### src/rtl/friscv_uc_if.sv
// Signals exchanged between the Frisc-V dispenser datapath (master) and its
// control unit (slave).
interface friscv_uc_if;
  logic       liga_frisc_edge;
  logic       liga_suco_1_edge;
  logic       liga_suco_2_edge;
  logic       fim_medida;
  logic       copo_posicionado;
  logic       inicia_medida;
  logic       bomba_1;
  logic       bomba_2;
  logic       pronto;
  logic       sem_copo;
  logic       erro_sensor;
  logic [3:0] db_estado;

  modport master (
    output liga_frisc_edge, liga_suco_1_edge, liga_suco_2_edge,
           fim_medida, copo_posicionado,
    input  inicia_medida, bomba_1, bomba_2, pronto, sem_copo,
           erro_sensor, db_estado
  );

  modport slave (
    input  liga_frisc_edge, liga_suco_1_edge, liga_suco_2_edge,
           fim_medida, copo_posicionado,
    output inicia_medida, bomba_1, bomba_2, pronto, sem_copo,
           erro_sensor, db_estado
  );
endinterface

### src/rtl/friscv_uc.sv
// Frisc-V juice dispenser control unit: power toggle, juice selection, cup
// check, timed filling with periodic re-measurement, and sensor timeout.
module friscv_uc #(
  parameter int CICLOS_BOMBA    = 250_000_000,
  parameter int CICLOS_REMEDIDA = 25_000_000,
  parameter int CICLOS_TIMEOUT  = 50_000_000
) (
  input logic        clock,
  input logic        reset,
  friscv_uc_if.slave bus
);

  localparam int FW = (CICLOS_BOMBA    > 1) ? $clog2(CICLOS_BOMBA)    : 1;
  localparam int RW = (CICLOS_REMEDIDA > 1) ? $clog2(CICLOS_REMEDIDA) : 1;
  localparam int TW = (CICLOS_TIMEOUT  > 1) ? $clog2(CICLOS_TIMEOUT)  : 1;

  localparam logic [FW-1:0] FILL_LAST = FW'(CICLOS_BOMBA - 1);
  localparam logic [RW-1:0] REM_LAST  = RW'(CICLOS_REMEDIDA - 1);
  localparam logic [TW-1:0] TMO_LAST  = TW'(CICLOS_TIMEOUT - 1);

  typedef enum logic [3:0] {
    DESLIGADO = 4'd0,
    OCIOSO    = 4'd1,
    MEDE      = 4'd2,
    AGUARDA   = 4'd3,
    AVALIA    = 4'd4,
    ENCHE     = 4'd5,
    FIM       = 4'd6,
    SEM_COPO  = 4'd7,
    ERRO      = 4'd8
  } state_t;

  state_t        state_q, state_d;
  logic [1:0]    sel_q, sel_d;
  logic          copo_q, copo_d;
  logic [FW-1:0] fill_q, fill_d;
  logic [RW-1:0] rem_q, rem_d;
  logic [TW-1:0] tmo_q, tmo_d;
  logic          suco_req;

  assign suco_req = bus.liga_suco_1_edge | bus.liga_suco_2_edge;

  always_ff @(posedge clock) begin
    if (reset) begin
      state_q <= DESLIGADO;
      sel_q   <= '0;
      copo_q  <= 1'b0;
      fill_q  <= '0;
      rem_q   <= '0;
      tmo_q   <= '0;
    end else begin
      state_q <= state_d;
      sel_q   <= sel_d;
      copo_q  <= copo_d;
      fill_q  <= fill_d;
      rem_q   <= rem_d;
      tmo_q   <= tmo_d;
    end
  end

  // The power toggle is applied last so it overrides every other transition.
  always_comb begin
    state_d = state_q;
    case (state_q)
      DESLIGADO: if (bus.liga_frisc_edge) state_d = OCIOSO;
      OCIOSO:    if (suco_req) state_d = MEDE;
      MEDE:      state_d = AGUARDA;
      AGUARDA: begin
        if (bus.fim_medida)         state_d = AVALIA;
        else if (tmo_q == TMO_LAST) state_d = ERRO;
      end
      AVALIA:    state_d = copo_q ? ENCHE : SEM_COPO;
      ENCHE: begin
        if (bus.fim_medida && !bus.copo_posicionado) state_d = SEM_COPO;
        else if (fill_q == FILL_LAST)                state_d = FIM;
      end
      FIM:       state_d = OCIOSO;
      SEM_COPO:  if (suco_req) state_d = MEDE;
      ERRO:      state_d = ERRO;
      default:   state_d = DESLIGADO;
    endcase
    if (bus.liga_frisc_edge && state_q != DESLIGADO) state_d = DESLIGADO;
  end

  // Counters run only while their state persists, so leaving clears them.
  always_comb begin
    sel_d  = sel_q;
    copo_d = copo_q;
    fill_d = '0;
    rem_d  = '0;
    tmo_d  = '0;
    if (state_d == MEDE && state_q != MEDE)
      sel_d = bus.liga_suco_1_edge ? 2'd1 : 2'd2;
    if (state_q == AGUARDA && bus.fim_medida)
      copo_d = bus.copo_posicionado;
    if (state_q == AGUARDA && state_d == AGUARDA && tmo_q != TMO_LAST)
      tmo_d = tmo_q + TW'(1);
    if (state_q == ENCHE && state_d == ENCHE) begin
      fill_d = (fill_q == FILL_LAST) ? fill_q : fill_q + FW'(1);
      rem_d  = (rem_q == REM_LAST) ? '0 : rem_q + RW'(1);
    end
  end

  always_comb begin
    bus.inicia_medida = 1'b0;
    bus.bomba_1       = 1'b0;
    bus.bomba_2       = 1'b0;
    bus.pronto        = 1'b0;
    bus.sem_copo      = 1'b0;
    bus.erro_sensor   = 1'b0;
    bus.db_estado     = state_q;
    case (state_q)
      MEDE:     bus.inicia_medida = 1'b1;
      ENCHE: begin
        bus.inicia_medida = (rem_q == REM_LAST);
        bus.bomba_1       = (sel_q == 2'd1);
        bus.bomba_2       = (sel_q == 2'd2);
      end
      FIM:      bus.pronto      = 1'b1;
      SEM_COPO: bus.sem_copo    = 1'b1;
      ERRO:     bus.erro_sensor = 1'b1;
      default:  ;
    endcase
  end

endmodule

### src/flat_wrapper.sv
// flat-port wrapper written by rule: the top's interface ports become plain ports
module friscv_uc_flat 
#(
  parameter int CICLOS_BOMBA    = 250_000_000,
  parameter int CICLOS_REMEDIDA = 25_000_000,
  parameter int CICLOS_TIMEOUT  = 50_000_000
)
  (clock, reset, bus_liga_frisc_edge, bus_liga_suco_1_edge, bus_liga_suco_2_edge, bus_fim_medida, bus_copo_posicionado, bus_inicia_medida, bus_bomba_1, bus_bomba_2, bus_pronto, bus_sem_copo, bus_erro_sensor, bus_db_estado);
  friscv_uc_if bus_i ();
  input logic clock;
  input logic reset;
  input wire logic [$bits(bus_i.liga_frisc_edge)-1:0] bus_liga_frisc_edge;
  input wire logic [$bits(bus_i.liga_suco_1_edge)-1:0] bus_liga_suco_1_edge;
  input wire logic [$bits(bus_i.liga_suco_2_edge)-1:0] bus_liga_suco_2_edge;
  input wire logic [$bits(bus_i.fim_medida)-1:0] bus_fim_medida;
  input wire logic [$bits(bus_i.copo_posicionado)-1:0] bus_copo_posicionado;
  output wire logic [$bits(bus_i.inicia_medida)-1:0] bus_inicia_medida;
  output wire logic [$bits(bus_i.bomba_1)-1:0] bus_bomba_1;
  output wire logic [$bits(bus_i.bomba_2)-1:0] bus_bomba_2;
  output wire logic [$bits(bus_i.pronto)-1:0] bus_pronto;
  output wire logic [$bits(bus_i.sem_copo)-1:0] bus_sem_copo;
  output wire logic [$bits(bus_i.erro_sensor)-1:0] bus_erro_sensor;
  output wire logic [$bits(bus_i.db_estado)-1:0] bus_db_estado;
  assign bus_i.liga_frisc_edge = bus_liga_frisc_edge;
  assign bus_i.liga_suco_1_edge = bus_liga_suco_1_edge;
  assign bus_i.liga_suco_2_edge = bus_liga_suco_2_edge;
  assign bus_i.fim_medida = bus_fim_medida;
  assign bus_i.copo_posicionado = bus_copo_posicionado;
  assign bus_inicia_medida = bus_i.inicia_medida;
  assign bus_bomba_1 = bus_i.bomba_1;
  assign bus_bomba_2 = bus_i.bomba_2;
  assign bus_pronto = bus_i.pronto;
  assign bus_sem_copo = bus_i.sem_copo;
  assign bus_erro_sensor = bus_i.erro_sensor;
  assign bus_db_estado = bus_i.db_estado;
  friscv_uc #(.CICLOS_BOMBA(CICLOS_BOMBA), .CICLOS_REMEDIDA(CICLOS_REMEDIDA), .CICLOS_TIMEOUT(CICLOS_TIMEOUT)) u_core (.clock(clock), .reset(reset), .bus(bus_i));
endmodule
### config.mk
export PLATFORM = asap7
export DESIGN_NAME = friscv_uc_flat
export DESIGN_NICKNAME = d
export VERILOG_FILES = /design/src/rtl/friscv_uc_if.sv /design/src/rtl/friscv_uc.sv /design/src/flat_wrapper.sv
export SDC_FILE = /design/constraint.sdc
export NUM_CORES = 1
export LEC_CHECK = 0
export BUFFER_PORTS_ARGS = -buffer_cell BUFx2_ASAP7_75t_R
export CAP_MARGIN = 25
export CORE_MARGIN = 2
export CORE_UTILIZATION = 66
export CORNER = TC
export DETAILED_ROUTE_END_ITERATION = 10
export HOLD_SLACK_MARGIN = 8.0
export PLACE_DENSITY = 0.9
export REMOVE_ABC_BUFFERS = 1
export SETUP_SLACK_MARGIN = 50.0
export SYNTH_ARGS = -nofsm -noshare
export SYNTH_HDL_FRONTEND = slang
export SYNTH_SLANG_ARGS = --single-unit
### constraint.sdc
# times in ps, capacitances in fF
create_clock -name clock -period 960 [get_ports clock]
set_input_delay 96 -clock clock [delete_from_list [all_inputs] [get_ports clock]]
set_output_delay 96 -clock clock [all_outputs]
set_load 5 [all_outputs]
### asap7_excerpts/config.mk
# Some lines of asap7/config.mk
# A value set with ?= is a default, which the design's own settings replace.
export DONT_USE_CELLS          = *x1p*_ASAP7* *xp*_ASAP7*
export DONT_USE_CELLS          += SDF* ICG*
export MIN_ROUTING_LAYER       ?= M2
export MIN_CLK_ROUTING_LAYER   ?= M4
export MAX_ROUTING_LAYER       ?= M7
### asap7_excerpts/tech.lef
# Some lines of asap7/lef/asap7_tech_1x_201209.lef
LAYER M1
  TYPE ROUTING ;
  DIRECTION VERTICAL ;
  PITCH 0.036 ;
  WIDTH 0.018 ;
END M1
LAYER M2
  TYPE ROUTING ;
  DIRECTION HORIZONTAL ;
  WIDTH 0.018 ;
  PITCH 0.045 0.036 ;
END M2
LAYER M3
  TYPE ROUTING ;
  DIRECTION VERTICAL ;
  PITCH 0.036 ;
  WIDTH 0.018 ;
END M3
LAYER M4
  TYPE ROUTING ;
  DIRECTION HORIZONTAL ;
  PITCH 0.048 ;
  WIDTH 0.024 ;
END M4
LAYER M5
  TYPE ROUTING ;
  DIRECTION VERTICAL ;
  PITCH 0.048 ;
  WIDTH 0.024 ;
END M5
LAYER M6
  TYPE ROUTING ;
  DIRECTION HORIZONTAL ;
  PITCH 0.064 ;
  WIDTH 0.032 ;
END M6
LAYER M7
  TYPE ROUTING ;
  DIRECTION VERTICAL ;
  PITCH 0.064 ;
  WIDTH 0.032 ;
  TYPE ROUTING ;
  DIRECTION VERTICAL ;
END M7
# Some lines of asap7/lef/asap7sc7p5t_28_R_1x_220121a.lef
SITE asap7sc7p5t
  CLASS CORE ;
  SIZE 0.054 BY 0.270 ;
END asap7sc7p5t
### asap7_excerpts/setRC.tcl
# Some lines of asap7/setRC.tcl
# Resistance in kohm and capacitance in fF, per um of wire. Final timing uses extracted values instead.
set_layer_rc -layer M2 -resistance 4.62311E-02 -capacitance 1.84542E-01
set_layer_rc -layer M3 -resistance 3.63251E-02 -capacitance 1.53955E-01
set_layer_rc -layer M4 -resistance 2.03083E-02 -capacitance 1.89434E-01
set_layer_rc -layer M5 -resistance 1.93005E-02 -capacitance 1.71593E-01
set_layer_rc -layer M6 -resistance 1.18619E-02 -capacitance 1.76146E-01
set_layer_rc -layer M7 -resistance 1.25311E-02 -capacitance 1.47030E-01
set_wire_rc -signal -resistance 3.23151E-02 -capacitance 1.73323E-01
set_wire_rc -clock -resistance 5.13971E-02 -capacitance 1.44549E-01
### asap7_excerpts/cells.lib
/* An excerpt, not the whole library; the values are those that the flow read. Cells: for some kinds
   of gate, the type with the most total area after synthesis (run 1). Some cells of the worst setup
   path after layout (run 1) are included. Delay tables are given for some arcs of that path. The
   other tables are samples, cut to their first index points. Units and nominal conditions, the same
   in each file, are given once. Everything else is left out. */
/* asap7/lib/NLDM/asap7sc7p5t_AO_RVT_TT_nldm_211120.lib.gz */
library (asap7sc7p5t_AO_RVT_TT_nldm_211120) {
  delay_model : table_lookup;
  capacitive_load_unit (1,ff);
  leakage_power_unit : "1pW";
  time_unit : "1ps";
  voltage_unit : "1V";
  nom_temperature : 25;
  nom_voltage : 0.7;
  operating_conditions (PVT_0P7V_25C) {
    process : 1;
    temperature : 25;
    voltage : 0.7;
  }
  lu_table_template (delay_template_7x7_x1) {
    variable_1 : input_net_transition;
    variable_2 : total_output_net_capacitance;
  }
  cell (AOI21x1_ASAP7_75t_R) {
    area : 0.11664;
    pin (Y) {
      direction : output;
      function : "(!A1 * !B) + (!A2 * !B)";
      timing () {
        related_pin : "A2";
        timing_sense : negative_unate;
        timing_type : combinational;
        cell_fall (delay_template_7x7_x1) {
          index_1 ("5, 10, 20, 40, 80, 160, 320");
          index_2 ("0.36, 0.72, 1.44, 2.88, 5.76, 11.52, 23.04");
          values ( \
            "6.73673, 7.811, 9.91174, 14.0489, 22.2616, 38.611, 71.2848", \
            "7.90629, 9.02455, 11.1392, 15.2868, 23.5011, 39.8788, 72.515", \
            "9.68339, 10.9649, 13.3614, 17.7008, 25.9404, 42.3269, 74.9015", \
            "12.2613, 13.8808, 16.7794, 21.8327, 30.7354, 47.1422, 79.8268", \
            "15.6422, 17.7701, 21.5903, 27.9274, 38.5339, 56.5924, 89.5696", \
            "19.6547, 22.5813, 27.8031, 36.315, 50.07, 71.9554, 108.557", \
            "24.397, 28.3656, 35.4219, 46.8271, 65.4933, 93.9671, 138.275" \
          );
        }
      }
    }
    pin (A1) {
      direction : input;
      capacitance : 1.11252;
    }
    pin (A2) {
      direction : input;
      capacitance : 0.963289;
    }
    pin (B) {
      direction : input;
      capacitance : 1.13437;
    }
  }
}
/* asap7/lib/NLDM/asap7sc7p5t_OA_RVT_TT_nldm_211120.lib.gz */
library (asap7sc7p5t_OA_RVT_TT_nldm_211120) {
  cell (OAI21x1_ASAP7_75t_R) {
    area : 0.11664;
    leakage_power () {
      value : 140.085;
    }
    pin (Y) {
      direction : output;
      function : "(!A1 * !A2) + (!B)";
    }
    pin (A1) {
      direction : input;
      capacitance : 1.1124;
    }
    pin (A2) {
      direction : input;
      capacitance : 0.952497;
    }
    pin (B) {
      direction : input;
      capacitance : 1.25069;
    }
  }
}
/* asap7/lib/NLDM/asap7sc7p5t_SEQ_RVT_TT_nldm_220123.lib */
library (asap7sc7p5t_SEQ_RVT_TT_nldm_220123) {
  lu_table_template (delay_template_7x7) {
    variable_1 : input_net_transition;
    variable_2 : total_output_net_capacitance;
  }
  power_lut_template (passive_power_template_7x1) {
    variable_1 : input_transition_time;
  }
  cell (DFFHQNx1_ASAP7_75t_R) {
    area : 0.2916;
    leakage_power () {
      value : 229.737;
    }
    pin (QN) {
      direction : output;
      function : "IQN";
      timing () {
        related_pin : "CLK";
        timing_sense : non_unate;
        timing_type : rising_edge;
        cell_rise (delay_template_7x7) {
          index_1 ("5, 10, 20, 40, 80, 160, 320");
          index_2 ("0.72, 1.44, 2.88, 5.76, 11.52, 23.04, 46.08");
          values ( \
            "46.8856, 51.7585, 59.6949, 73.0025, 96.6372, 142.289, 233.065", \
            "48.6113, 53.4897, 61.4278, 74.7336, 98.3684, 144.016, 234.801", \
            "51.8696, 56.7494, 64.6866, 77.9935, 101.628, 147.28, 238.056", \
            "57.2704, 62.1524, 70.0953, 83.3979, 107.046, 152.682, 243.462", \
            "64.7174, 69.5804, 77.5282, 90.8352, 114.478, 160.117, 250.894", \
            "74.8327, 79.7006, 87.6505, 100.964, 124.6, 170.263, 261.046", \
            "88.0252, 92.9301, 100.866, 114.184, 137.832, 183.475, 274.383" \
          );
        }
      }
    }
    pin (CLK) {
      direction : input;
      capacitance : 0.474736;
      internal_power () {
        when : "(!D * !QN)";
        fall_power (passive_power_template_7x1) {
          index_1 ("5, 10, 20");
          values ( \
            "0.573837, 0.570405, 0.564506" \
          );
        }
      }
    }
    pin (D) {
      direction : input;
      capacitance : 0.558822;
    }
    ff (IQN,IQNN) {
      clocked_on : "CLK";
      next_state : "!D";
    }
  }
}
/* asap7/lib/NLDM/asap7sc7p5t_SIMPLE_RVT_TT_nldm_211120.lib.gz */
library (asap7sc7p5t_SIMPLE_RVT_TT_nldm_211120) {
  lu_table_template (delay_template_7x7_x1) {
    variable_1 : input_net_transition;
    variable_2 : total_output_net_capacitance;
  }
  power_lut_template (power_template_7x7_x1) {
    variable_1 : input_transition_time;
    variable_2 : total_output_net_capacitance;
  }
  cell (AND3x1_ASAP7_75t_R) {
    area : 0.08748;
    leakage_power () {
      value : 100.76;
    }
    pin (Y) {
      direction : output;
      function : "(A * B * C)";
      internal_power () {
        related_pin : "C";
        rise_power (power_template_7x7_x1) {
          index_1 ("5, 10");
          index_2 ("0.72, 1.44, 2.88");
          values ( \
            "0.0961498, 0.100344, 0.104852", \
            "0.092988, 0.09699, 0.101525" \
          );
        }
      }
    }
    pin (A) {
      direction : input;
      capacitance : 0.589755;
    }
    pin (B) {
      direction : input;
      capacitance : 0.553015;
    }
    pin (C) {
      direction : input;
      capacitance : 0.55229;
    }
  }
  cell (NAND2x1_ASAP7_75t_R) {
    area : 0.08748;
    leakage_power () {
      value : 91.2355;
    }
    pin (Y) {
      direction : output;
      function : "(!A) + (!B)";
    }
    pin (A) {
      direction : input;
      capacitance : 0.990183;
    }
    pin (B) {
      direction : input;
      capacitance : 0.990331;
    }
  }
  cell (NOR2x1_ASAP7_75t_R) {
    area : 0.08748;
    pin (Y) {
      direction : output;
      function : "(!A * !B)";
      timing () {
        related_pin : "B";
        timing_sense : negative_unate;
        timing_type : combinational;
        cell_rise (delay_template_7x7_x1) {
          index_1 ("5, 10, 20, 40, 80, 160, 320");
          index_2 ("0.72, 1.44, 2.88, 5.76, 11.52, 23.04, 46.08");
          values ( \
            "8.21993, 11.1629, 16.8677, 28.0452, 50.4656, 95.2178, 184.709", \
            "9.71345, 12.7294, 18.3724, 29.6078, 52.0548, 96.8005, 186.4", \
            "12.2779, 15.8252, 21.623, 32.8967, 55.2697, 99.886, 189.438", \
            "15.6756, 20.4139, 27.8606, 39.4473, 61.8779, 106.531, 195.971", \
            "19.9003, 26.358, 36.3008, 51.8688, 75.5422, 120.47, 208.914", \
            "25.2662, 33.8815, 47.4124, 68.0857, 99.8104, 147.629, 237.408", \
            "31.9081, 43.0836, 61.2083, 89.1961, 132.093, 195.567, 292.277" \
          );
        }
      }
    }
    pin (A) {
      direction : input;
      capacitance : 1.00136;
    }
    pin (B) {
      direction : input;
      capacitance : 1.01718;
    }
  }
  cell (OR3x1_ASAP7_75t_R) {
    area : 0.08748;
    leakage_power () {
      value : 98.7865;
    }
    pin (Y) {
      direction : output;
      function : "(A) + (B) + (C)";
    }
    pin (A) {
      direction : input;
      capacitance : 0.591509;
    }
    pin (B) {
      direction : input;
      capacitance : 0.553062;
    }
    pin (C) {
      direction : input;
      capacitance : 0.553348;
    }
  }
}
Yosys cells after proc, flatten, opt, wreduce, memory -nomap -nowiden
Index checks and enable logic that the tools add are counted.
{"block": "word_totals", "reg_bits": 86, "word_cells": 60}
{"block": "classes", "n_bitwise": 3, "n_reduce_logical": 14, "n_mux": 16, "addsub": 3, "n_eq_ne": 18}
{"cell": "$pmux W4 S8", "count": 1}
{"cell": "$add A28 B1 Y28 const B", "count": 1}
{"cell": "$eq A28 B28 Y1 const B", "count": 1}
{"cell": "$mux W4", "count": 7}
{"cell": "$add A26 B1 Y26 const B", "count": 1}
{"cell": "$eq A26 B26 Y1 const B", "count": 1}
{"cell": "$ne A26 B26 Y1 const B", "count": 1}
{"cell": "$add A25 B1 Y25 const B", "count": 1}
{"cell": "$eq A25 B25 Y1 const B", "count": 1}
{"cell": "$eq A4 B3 Y1 const B", "count": 5}
{"cell": "$eq A4 B2 Y1 const B", "count": 4}
{"cell": "$logic_and A1 B1 Y1", "count": 7}
{"cell": "$reduce_or A2 Y1", "count": 3}
{"cell": "$mux W1", "count": 5}
{"cell": "$eq A4 B1 Y1 const B", "count": 1}
{"cell": "$eq A4 B4 Y1 const B", "count": 1}
{"cell": "$logic_not A4 Y1", "count": 1}
{"cell": "$mux W2", "count": 2}
{"cell": "$ne A4 B2 Y1 const B", "count": 1}
{"cell": "$reduce_bool A4 Y1", "count": 1}
{"cell": "$reduce_or A3 Y1", "count": 1}
{"cell": "$eq A2 B1 Y1 const B", "count": 1}
{"cell": "$eq A2 B2 Y1 const B", "count": 1}
{"cell": "$not A1 Y1", "count": 2}
{"cell": "other kinds (3)", "count": 3}

Longest topological paths before layout
Gate-level depths: netlist (run 1).
{"block": "depth", "depth_word": 10, "mapped_depth": 9, "ltp_nobuf": 7}

Least setup slack after synthesis (run 1)
Ideal clock, no wire load.
{"block": "synth_timing", "path_kind": "reg2reg", "startpoint": "register u_core.tmo_q[0]", "endpoint": "register u_core.tmo_q[25]", "required_time_ps": 945.0, "synth_period_minus_slack_ps": 402.3, "path_buffers": 0, "t_arrival_ps": 387.3, "slack_ps": 557.7, "stages_incl_launch_ff": 8, "cell_sequence": "DFFHQNx1 OR5x1 OR5x1 OR4x1 OR4x1 OR4x1 XNOR2x1 AND2x4"}
{"block": "synth_via", "elab_chain_cells": 10, "word_cells_on_any_way": 12, "classes_between": "add/sub: 1; eq/ne: 3; mux: 4; bitwise: 1; reduce/logical: 3"}
{"item": "from (decl)", "line": "friscv_uc.sv:38", "text": "logic [TW-1:0] tmo_q, tmo_d;"}
{"item": "from (signal assigned)", "line": "friscv_uc.sv:57", "text": "tmo_q <= tmo_d;"}
{"item": "$eq A26 B26 Y1", "line": "friscv_uc.sv:70", "text": "else if (tmo_q == TMO_LAST) state_d = ERRO;"}
{"item": "$mux W4", "line": "friscv_uc.sv:70"}
{"item": "$mux W4", "line": "friscv_uc.sv:69", "text": "if (bus.fim_medida) state_d = AVALIA;"}
{"item": "$pmux W4 S8", "line": "friscv_uc.sv:64", "text": "case (state_q)"}
{"item": "$mux W4", "line": "friscv_uc.sv:82", "text": "if (bus.liga_frisc_edge && state_q != DESLIGADO) state_d = DESLIGADO;"}
{"item": "$eq A4 B2 Y1", "line": "friscv_uc.sv:96", "text": "if (state_q == AGUARDA && state_d == AGUARDA && tmo_q != TMO_LAST)"}
{"item": "$logic_and A1 B1 Y1 (2 in series)", "line": "friscv_uc.sv:96"}
{"item": "$not A1 Y1 (no line)"}
{"item": "$reduce_or A2 Y1 (no line)"}
Several ways; a longest one is shown, not always the timed one.
A chain may end at the register's enable or synchronous reset.

Worst setup path after layout (run 1)
{"block": "layout_timing", "startpoint": "register u_core.state_q[2] (netlist: u_core.bus.db_estado[2])", "endpoint": "register u_core.rem_q[17]"}
{"block": "layout_via", "elab_chain_cells": 8, "word_cells_on_any_way": 24, "classes_between": "eq/ne: 9; mux: 8; bitwise: 1; reduce/logical: 6"}
{"item": "from (decl)", "line": "friscv_uc.sv:33", "text": "state_t state_q, state_d;"}
{"item": "from (signal assigned)", "line": "friscv_uc.sv:52", "text": "state_q <= state_d;"}
{"item": "$eq A4 B1 Y1, or another cell as far along", "line": "friscv_uc.sv:64"}
{"item": "$reduce_or A2 Y1 (no line), or another cell as far along"}
{"item": "$pmux W4 S8", "line": "friscv_uc.sv:64"}
{"item": "$mux W4", "line": "friscv_uc.sv:82"}
{"item": "$eq A4 B3 Y1", "line": "friscv_uc.sv:98", "text": "if (state_q == ENCHE && state_d == ENCHE) begin"}
{"item": "$logic_and A1 B1 Y1 (*)", "line": "friscv_uc.sv:98"}
{"item": "$not A1 Y1 (no line) (*)"}
{"item": "$reduce_or A3 Y1 (no line) (*)"}
{"item": "to (signal assigned)", "line": "friscv_uc.sv:56", "text": "rem_q <= rem_d;"}
{"item": "to (decl)", "line": "friscv_uc.sv:37", "text": "logic [RW-1:0] rem_q, rem_d;"}
Mark *: on every way between the ends. The rest lies on a longest branch, timed or not.

Use of the excerpt's cells after synthesis (run 1)
{"lib_cell": "DFFHQNx1", "count": 86, "area_um2": 25.078}
{"lib_cell": "AND3x1", "count": 69, "area_um2": 6.036}
{"lib_cell": "NAND2x1", "count": 44, "area_um2": 3.849}
{"lib_cell": "OR3x1", "count": 29, "area_um2": 2.537}
{"lib_cell": "OAI21x1", "count": 19, "area_um2": 2.216}
{"lib_cell": "NOR2x1", "count": 10, "area_um2": 0.875}
{"lib_cell": "AOI21x1", "count": 2, "area_um2": 0.233}
{"lib_cell": "other types (22)", "count": 166, "area_um2": 16.271}
{"lib_cell": "all cells", "count": 425, "area_um2": 57.095}

Cell delays on the worst setup path of the routed design (run 1)
Extracted parasitics: loads include the wires, and delays are computed at the effective capacitance, not at the whole load.
{"block": "layout_path_start", "path_kind": "reg2reg", "launch_clock_arrival_ps": 66.5}
{"lib_cell": "DFFHQNx1", "arc": "CLK to QN", "edge_in_out": "rise to rise", "input_wire_delay_ps": 0.0, "in_slew_ps": 44.0, "output_load_fF": 8.34, "arc_delay_ps": 94.3, "out_arrival_ps": 160.8}
{"lib_cell": "AND3x1", "arc": "C to Y", "edge_in_out": "rise to rise", "input_wire_delay_ps": 1.0, "in_slew_ps": 85.7, "output_load_fF": 2.37, "arc_delay_ps": 42.0, "out_arrival_ps": 203.7}
{"lib_cell": "AOI21x1", "arc": "A2 to Y", "edge_in_out": "rise to fall", "input_wire_delay_ps": 0.2, "in_slew_ps": 28.3, "output_load_fF": 3.52, "arc_delay_ps": 21.2, "out_arrival_ps": 225.1}
{"lib_cell": "NOR2x1", "arc": "B to Y", "edge_in_out": "fall to rise", "input_wire_delay_ps": 0.2, "in_slew_ps": 40.5, "output_load_fF": 4.50, "arc_delay_ps": 34.2, "out_arrival_ps": 259.6}
{"lib_cell": "AND2x2", "arc": "B to Y", "edge_in_out": "rise to rise", "input_wire_delay_ps": 0.2, "in_slew_ps": 48.7, "output_load_fF": 1.42, "arc_delay_ps": 30.6, "out_arrival_ps": 290.4}
{"lib_cell": "AND4x1", "arc": "C to Y", "edge_in_out": "rise to rise", "input_wire_delay_ps": 0.1, "in_slew_ps": 12.7, "output_load_fF": 21.61, "arc_delay_ps": 113.9, "out_arrival_ps": 404.4}
{"lib_cell": "OA21x2", "arc": "B to Y", "edge_in_out": "rise to rise", "input_wire_delay_ps": 6.0, "in_slew_ps": 207.1, "output_load_fF": 16.24, "arc_delay_ps": 77.6, "out_arrival_ps": 487.9}
{"lib_cell": "AND3x1", "arc": "A to Y", "edge_in_out": "rise to rise", "input_wire_delay_ps": 4.6, "in_slew_ps": 83.9, "output_load_fF": 0.70, "arc_delay_ps": 37.9, "out_arrival_ps": 530.4}
{"block": "layout_capture", "t_arrival_ps": 530.4, "required_time_ps": 1013.0, "slack_ps": 482.6}

==> metrics.txt, run 1 <==
Clock Skew 6.93 ps; Crit. End Element register; max_slew headroom 35.2%; start point of the worst hold path reset; CORE AREA 82.3 um2; Port-buffer cells 16; CTS tree built; fin crit period 477 ps; hold buffer count at cts 0; Routed WL per cell 1.71 um; clock buffer depth 2; cell area after synthesis 57.1 um2; FF-to-FF path depth 7; Die Y-Extent 13.3 um; Yosys reg bits 86; Clk Latency, worst-skew pair 67 ps; Routed Antenna Nets 0; Worst EP required 1013 ps; synthesis-to-finish area growth 6.82%; Post-Route WL 869 um; nets 445; GPL Wtd Cong 0.548; yosys warns 1; ANT cells 0; WL M4 42 um; router iterations before antenna repair 3; commonest non-fill, non-tap cells in the layout DFFHQNx1, AND3x1, NAND2x1, OR3x1, BUFx2; Setup TNS 0 ps; PwrDens 3300 nW/um2; P_leak 54.1 nW; vias in the first global route 3,579; total grt overflow 0; share of cells above drive strength 1 23.9%; Slew Limit Fails 0; Critical Path Source Type register; R2R Setup Slk 483 ps; HPWL after DPL 634 um; GRT Resource Usage Total 6.01%; worst slew pin tran 207 ps; # IOs 17; Die Span X 13.3 um; r2r startpoint u_core.bus.db_estado[2]; outcome complete, no violations; Fin. Hold Viols 0; Post-Syn Instances 425; post-synthesis sequential area ratio 43.9%; starting density of the core 69.4%; wl on M2 350 um; RSZ-0062 raised after global routing false; hold path endpoint u_core.sel_q[0]; WS Path Type reg2reg; Core Rows 33; hold_ws 43.7 ps; maximum vdd drop 0.998 mV; CTS Buf Count 9; reg2reg end u_core.rem_q[17]; Vias 3,693; pin count of the biggest net entering global routing 31; wire length of the first global-routing pass 1500 um; DR vias/cell 7.26; setup violators final 0; post-CTS setup buffer count 0; Final Cycle Share 49.7%; Crit path arrival time 530 ps; Sink Count 86; fmax 2090 MHz; crit path max fanout 30; Resize count post-CTS 0; DIE AREA 177 um2; DRC viols 0; DR iter-0 viols 128; root buf cell BUFx2; M3 WL 451 um; worst hold path class in2reg; Avg Inst Size Synth 0.134 um2; hold depth 2; leading cell type in the layout, fill and taps excluded DFFHQNx1; Netlist cell types 29; Reg clk slew, reported paths 44 ps; Fill cells 426; MaxCap Viol Count 0; H-tree lvl count 3
## kinds of logic (layout without fill, tap and decap cells)
family          count (synthesis)  after routing  synth area share (%)
simple gates                  243            243                  39.2
flops                          86             86                  43.9
compound gates                 42             42                  8.73
buf+inv                        38             56                  3.63
xor+xnor                       16             16                  4.52
## worst max-delay path, stage by stage, from the launching register on
cell and delay [ps]:
DFFHQNx1 94, AND3x1 42, AOI21x1 21, NOR2x1 34, AND2x2 31, AND4x1 114, OA21x2 78, AND3x1 38
## routing by layer
metal,part of all wire [%],track usage [%],vias to the layer above
M4,4.8,1.29,28
M3,52,12.7,144
M6,0,0,0
M1,-,-,1511
M5,2.8,1.88,0
M2,40,13.1,2010
M7,0,0,-
## power by group
| part | internal (W) | switching, W | total (W) |
|---|---|---|---|
| logic | 0.00000932 | 0.0000125 | 0.0000219 |
| registers | 0.000108 | 0.00000289 | 0.000111 |
| clock network | 0.0000310 | 0.0000371 | 0.0000681 |
| total | 0.000149 | 0.0000525 | 0.000201 |
## cell usage after synthesis (all sizes together)
| cell | n | area (um2) |
|---|---|---|
| OR5 | 8 | 0.933 |
| INV | 24 | 1.05 |
| NAND3 | 1 | 0.160 |
| OR2 | 25 | 2.19 |
| AOI21 | 2 | 0.233 |
| XOR2 | 10 | 1.60 |
| OA21 | 5 | 0.510 |
| AOI22 | 1 | 0.146 |
| AOI211 | 3 | 0.525 |
| AO22 | 1 | 0.131 |
| OR3 | 29 | 2.54 |
| XNOR2 | 6 | 0.977 |
| OA211 | 5 | 0.583 |
| NOR2 | 10 | 0.875 |
| AO221 | 1 | 0.146 |
| OR4 | 15 | 1.53 |
| BUF | 14 | 1.02 |
| NOR3 | 4 | 0.642 |
| AO32 | 2 | 0.233 |
| AND2 | 24 | 2.16 |
| AND5 | 3 | 0.350 |
| NAND2 | 44 | 3.85 |
| AO21 | 3 | 0.262 |
| OAI21 | 19 | 2.22 |
| AND3 | 69 | 6.04 |
| DFFHQN | 86 | 25.1 |
| AND4 | 11 | 1.12 |
## worst max path at each step
stage / endpoint / cells after the start / slack (ps) / from
2_1_floorplan: u_core.rem_q[10] / 7 / 529 / u_core.bus.db_estado[1]
3_3_place_gp: u_core.rem_q[12] / 8 / 492 / bus_liga_suco_1_edge
3_5_place_dp: u_core.rem_q[11] / 8 / 488 / bus_liga_suco_1_edge
4_1_cts: u_core.rem_q[11] / 7 / 490 / u_core.bus.db_estado[2]
5_1_grt: u_core.rem_q[11] / 7 / 469 / u_core.bus.db_estado[2]
6_report: u_core.rem_q[17] / 7 / 483 / u_core.bus.db_estado[2]
## metrics by stage
step	total power [W]	setup slack, ps	std cells	cell area (um2)	utilization (%)
detailed placement	0.000138	488	493	59.2	71.9
global placement	0.000138	492	493	59.2	71.9
finish	0.000201	483	509	61.0	74.1
global route	0.000205	469	509	61.0	74.1
CTS	0.000201	490	509	61.0	74.1
floorplan	0.000134	529	411	56.1	-
## area by class of cell
class / count / area [um2] / share of cell area, %
Clock buffer: 13 / 1.57 / 2.58
Clock inverter: 3 / 0.248 / 0.406
Inverter: 24 / 1.05 / 1.72
Multi-Input combinational cell: 301 / 29.9 / 49.1
Sequential cell: 86 / 25.1 / 41.1
Tap cell: 66 / 1.92 / 3.16
Timing Repair Buffer: 16 / 1.17 / 1.91
## state kept, by name, indices dropped and copies added, names as in the netlist
signal                flops
u_core.rem_q             25
u_core.bus.db_estado      4
u_core.sel_q              2
u_core.copo_q             1
u_core.tmo_q             26
u_core.fill_q            28
Power figures use the tool's default switching activity.
==> run 2, diff against run 1 <==
--- a/config.mk
+++ b/config.mk
@@ -8,11 +8,11 @@
 export BUFFER_PORTS_ARGS = -buffer_cell BUFx2_ASAP7_75t_R
 export CAP_MARGIN = 25
 export CORE_MARGIN = 2
-export CORE_UTILIZATION = 66
+export CORE_UTILIZATION = 61
 export CORNER = TC
 export DETAILED_ROUTE_END_ITERATION = 10
 export HOLD_SLACK_MARGIN = 8.0
-export PLACE_DENSITY = 0.9
+export PLACE_DENSITY = 0.85
 export REMOVE_ABC_BUFFERS = 1
 export SETUP_SLACK_MARGIN = 50.0
 export SYNTH_ARGS = -nofsm -noshare
==> constraint.sdc (replaced) <==
# times in ps, capacitances in fF
create_clock -name clock -period 460 [get_ports clock]
set_input_delay 46 -clock clock [delete_from_list [all_inputs] [get_ports clock]]
set_output_delay 46 -clock clock [all_outputs]
set_load 5 [all_outputs]
==> run 2 against run 1 <==
- final area up 2.6%
- utilization fell by 5.3 points
- sequential cell count unchanged
- worst hold slack got worse by 31 ps
- via count increased by 0.30%
- sequential share of layout area down 1.0 points
- critical path depth did not move
- sequential power rose by 110%
- critical path type unchanged
- critical endpoint is now u_core.tmo_q[25]
- largest power group unchanged
==> metrics.txt, run 2 (same netlist as run 1, synthesis figures left out) <==
P_leak 57.1 nW (was 54.1 nW); max reg flops 28 (unchanged); total grt overflow 0 (unchanged); critical-path cell list OR5x1 > OR5x1 > OR4x1 > OR4x1 > OR4x1 > XNOR2x1 > AND2x4 (was AND3x1 > AOI21x1 > NOR2x1 > AND2x2 > AND4x1 > OA21x2 > AND3x1); worst slew pin tran 87.0 ps (was 207 ps); Worst EP required 516 ps (was 1013 ps); Reg clk slew, reported paths 43 ps (was 44 ps); PwrDens 6970 nW/um2 (was 3300 nW/um2); MaxCap Viol Count 0 (unchanged); commonest non-fill, non-tap cells in the layout DFFHQNx1, AND3x1, NAND2x1, OR3x1, BUFx2 (unchanged); vias in the first global route 3,502 (was 3,579); Slew Limit Fails 0 (unchanged); nets 459 (was 445); largest registers u_core.fill_q x28, u_core.tmo_q x26, u_core.rem_q x25 (unchanged); root buf cell BUFx2 (unchanged); Max stage delay on crit path 69 ps (was 114 ps); H-tree lvl count 3 (unchanged); DIE AREA 187 um2 (was 177 um2); WS Path Type reg2reg (unchanged); CTS Buf Count 9 (unchanged); Core Rows 35 (was 33); wire length of the first global-routing pass 1490 um (was 1500 um); worst hold path class in2reg (unchanged); Die Y-Extent 13.7 um (was 13.3 um); # IOs 17 (unchanged); Fin. Hold Viols 0 (unchanged); GPL Wtd Cong 0.530 (was 0.548); ANT cells 0 (unchanged); Final Cycle Share 86.6% (was 49.7%); CTS tree built (unchanged); GRT Resource Usage Total 5.93% (was 6.01%); CORE AREA 90.8 um2 (was 82.3 um2); Placed Area 59.5 um2 (was 59.2 um2); Reg with most FFs u_core.fill_q (unchanged); DRC viols 0 (unchanged); Slowest-stage cell, CP OR5x1 (was AND4x1); HPWL after DPL 608 um (was 634 um); RSZ-0062 raised after global routing false (unchanged); crit path max fanout 6 (was 30); Setup TNS 0 ps (unchanged); FF-to-FF path depth 7 (unchanged); Vias 3,704 (was 3,693); Clk Latency, worst-skew pair 69 ps (was 67 ps); setup violators final 0 (unchanged); Sink Count 86 (unchanged); starting density of the core 62.9% (was 69.4%); fmax 2510 MHz (was 2090 MHz); Crit path arrival time 455 ps (was 530 ps); DR vias/cell 7.03 (was 7.26); hold_ws 12.4 ps (was 43.7 ps); cell mode on critical path OR4x1 (was AND3x1); Critical Path Source Type register (unchanged); Resize count post-CTS 0 (unchanged); maximum vdd drop 2.44 mV (was 0.998 mV); Crit. End Element register (unchanged); design area 62.6 um2 (was 61.0 um2); Routed WL per cell 1.65 um (was 1.71 um); Post-Route WL 867 um (was 869 um); Routed Antenna Nets 0 (unchanged); clock buffer depth 2 (unchanged); DR iter-0 viols 69 (was 128); share of cells above drive strength 1 26.3% (was 23.9%); Port-buffer cells 16 (unchanged); Die Span X 13.7 um (was 13.3 um); hold depth 4 (was 2); leading cell type in the layout, fill and taps excluded DFFHQNx1 (unchanged); outcome complete, no violations (unchanged); Clock Skew 7.31 ps (was 6.93 ps); Fill cells 442 (was 426); pin count of the biggest net entering global routing 30 (was 31); synthesis-to-finish area growth 9.58% (was 6.82%); total power 0.000436 W (was 0.000201 W); fin crit period 398 ps (was 477 ps); router iterations before antenna repair 4 (was 3); max_slew headroom 72.8% (was 35.2%)
==> run 2: changes by cell type in the layout (fill, tap and decap cells not counted) <==
cell    before  now
INVx3        2    1
BUFx4f       0    1
BUFx3        0   11
BUFx2       26   29
BUFx10       2    1
BUFx24       1    2
==> run 2: path summary, 6_finish.rpt <==
check | startpoint | endpoint | slack, ps
max reg2reg | u_core.tmo_q[4] | u_core.tmo_q[25] | 62
max | u_core.tmo_q[4] | u_core.tmo_q[25] | 62
min reg2reg | u_core.sel_q[0] | u_core.sel_q[0] | 62
min | bus_copo_posicionado | u_core.copo_q | 12
==> run 2: worst max-delay path, delay by kind of cell (launching register included) <==
family / cells / cell delay, ps
xor gates and xnor gates: 1 / 17
DFF: 1 / 63
and+or+nand+nor: 6 / 305
==> run 2: timing repair <==
item	4_1_cts	5_1_grt
hold buffers	3	0
endpoints found under the hold margin	4	0
endpoints found under the setup margin	3	3
setup buffers	3	6
pin swaps	3	1
==> run 2: cell type report <==
class,count,area [um2],share of cell area [%]
timing repair buffer,30,2.35,3.75
inverter,24,1.05,1.68
multi-input combinational,301,29.9,47.9
tap,70,2.04,3.26
clock buffer,14,1.92,3.08
sequential,86,25.1,40.1
clock inverter,2,0.175,0.280
==> run 2: layer usage <==
| metal | up-vias | routed length [um] | GRT usage, % | part of all wire (%) |
|---|---|---|---|---|
| M7 | - | 0 | 0 | 0 |
| M6 | 0 | 0 | 0 | 0 |
| M5 | 0 | 17 | 1.54 | 2.0 |
| M4 | 17 | 55 | 1.96 | 6.3 |
| M3 | 148 | 438 | 12.0 | 51 |
| M2 | 2000 | 355 | 13.3 | 41 |
| M1 | 1539 | - | - | - |
==> run 2: metrics by stage <==
step	utilization, %	worst slack (ps)	instances
6_report	68.9	61.7	527
5_1_grt	68.9	49.0	527
4_1_cts	68.3	53.3	521
3_5_place_dp	65.5	34.6	499
3_3_place_gp	65.5	44.0	499
2_1_floorplan	-	28.7	411
==> run 2: report_power, final <==
part           internal, W  switching (W)
clock            0.0000800      0.0000778
sequential        0.000226     0.00000564
combinational    0.0000200      0.0000266
total             0.000326       0.000110
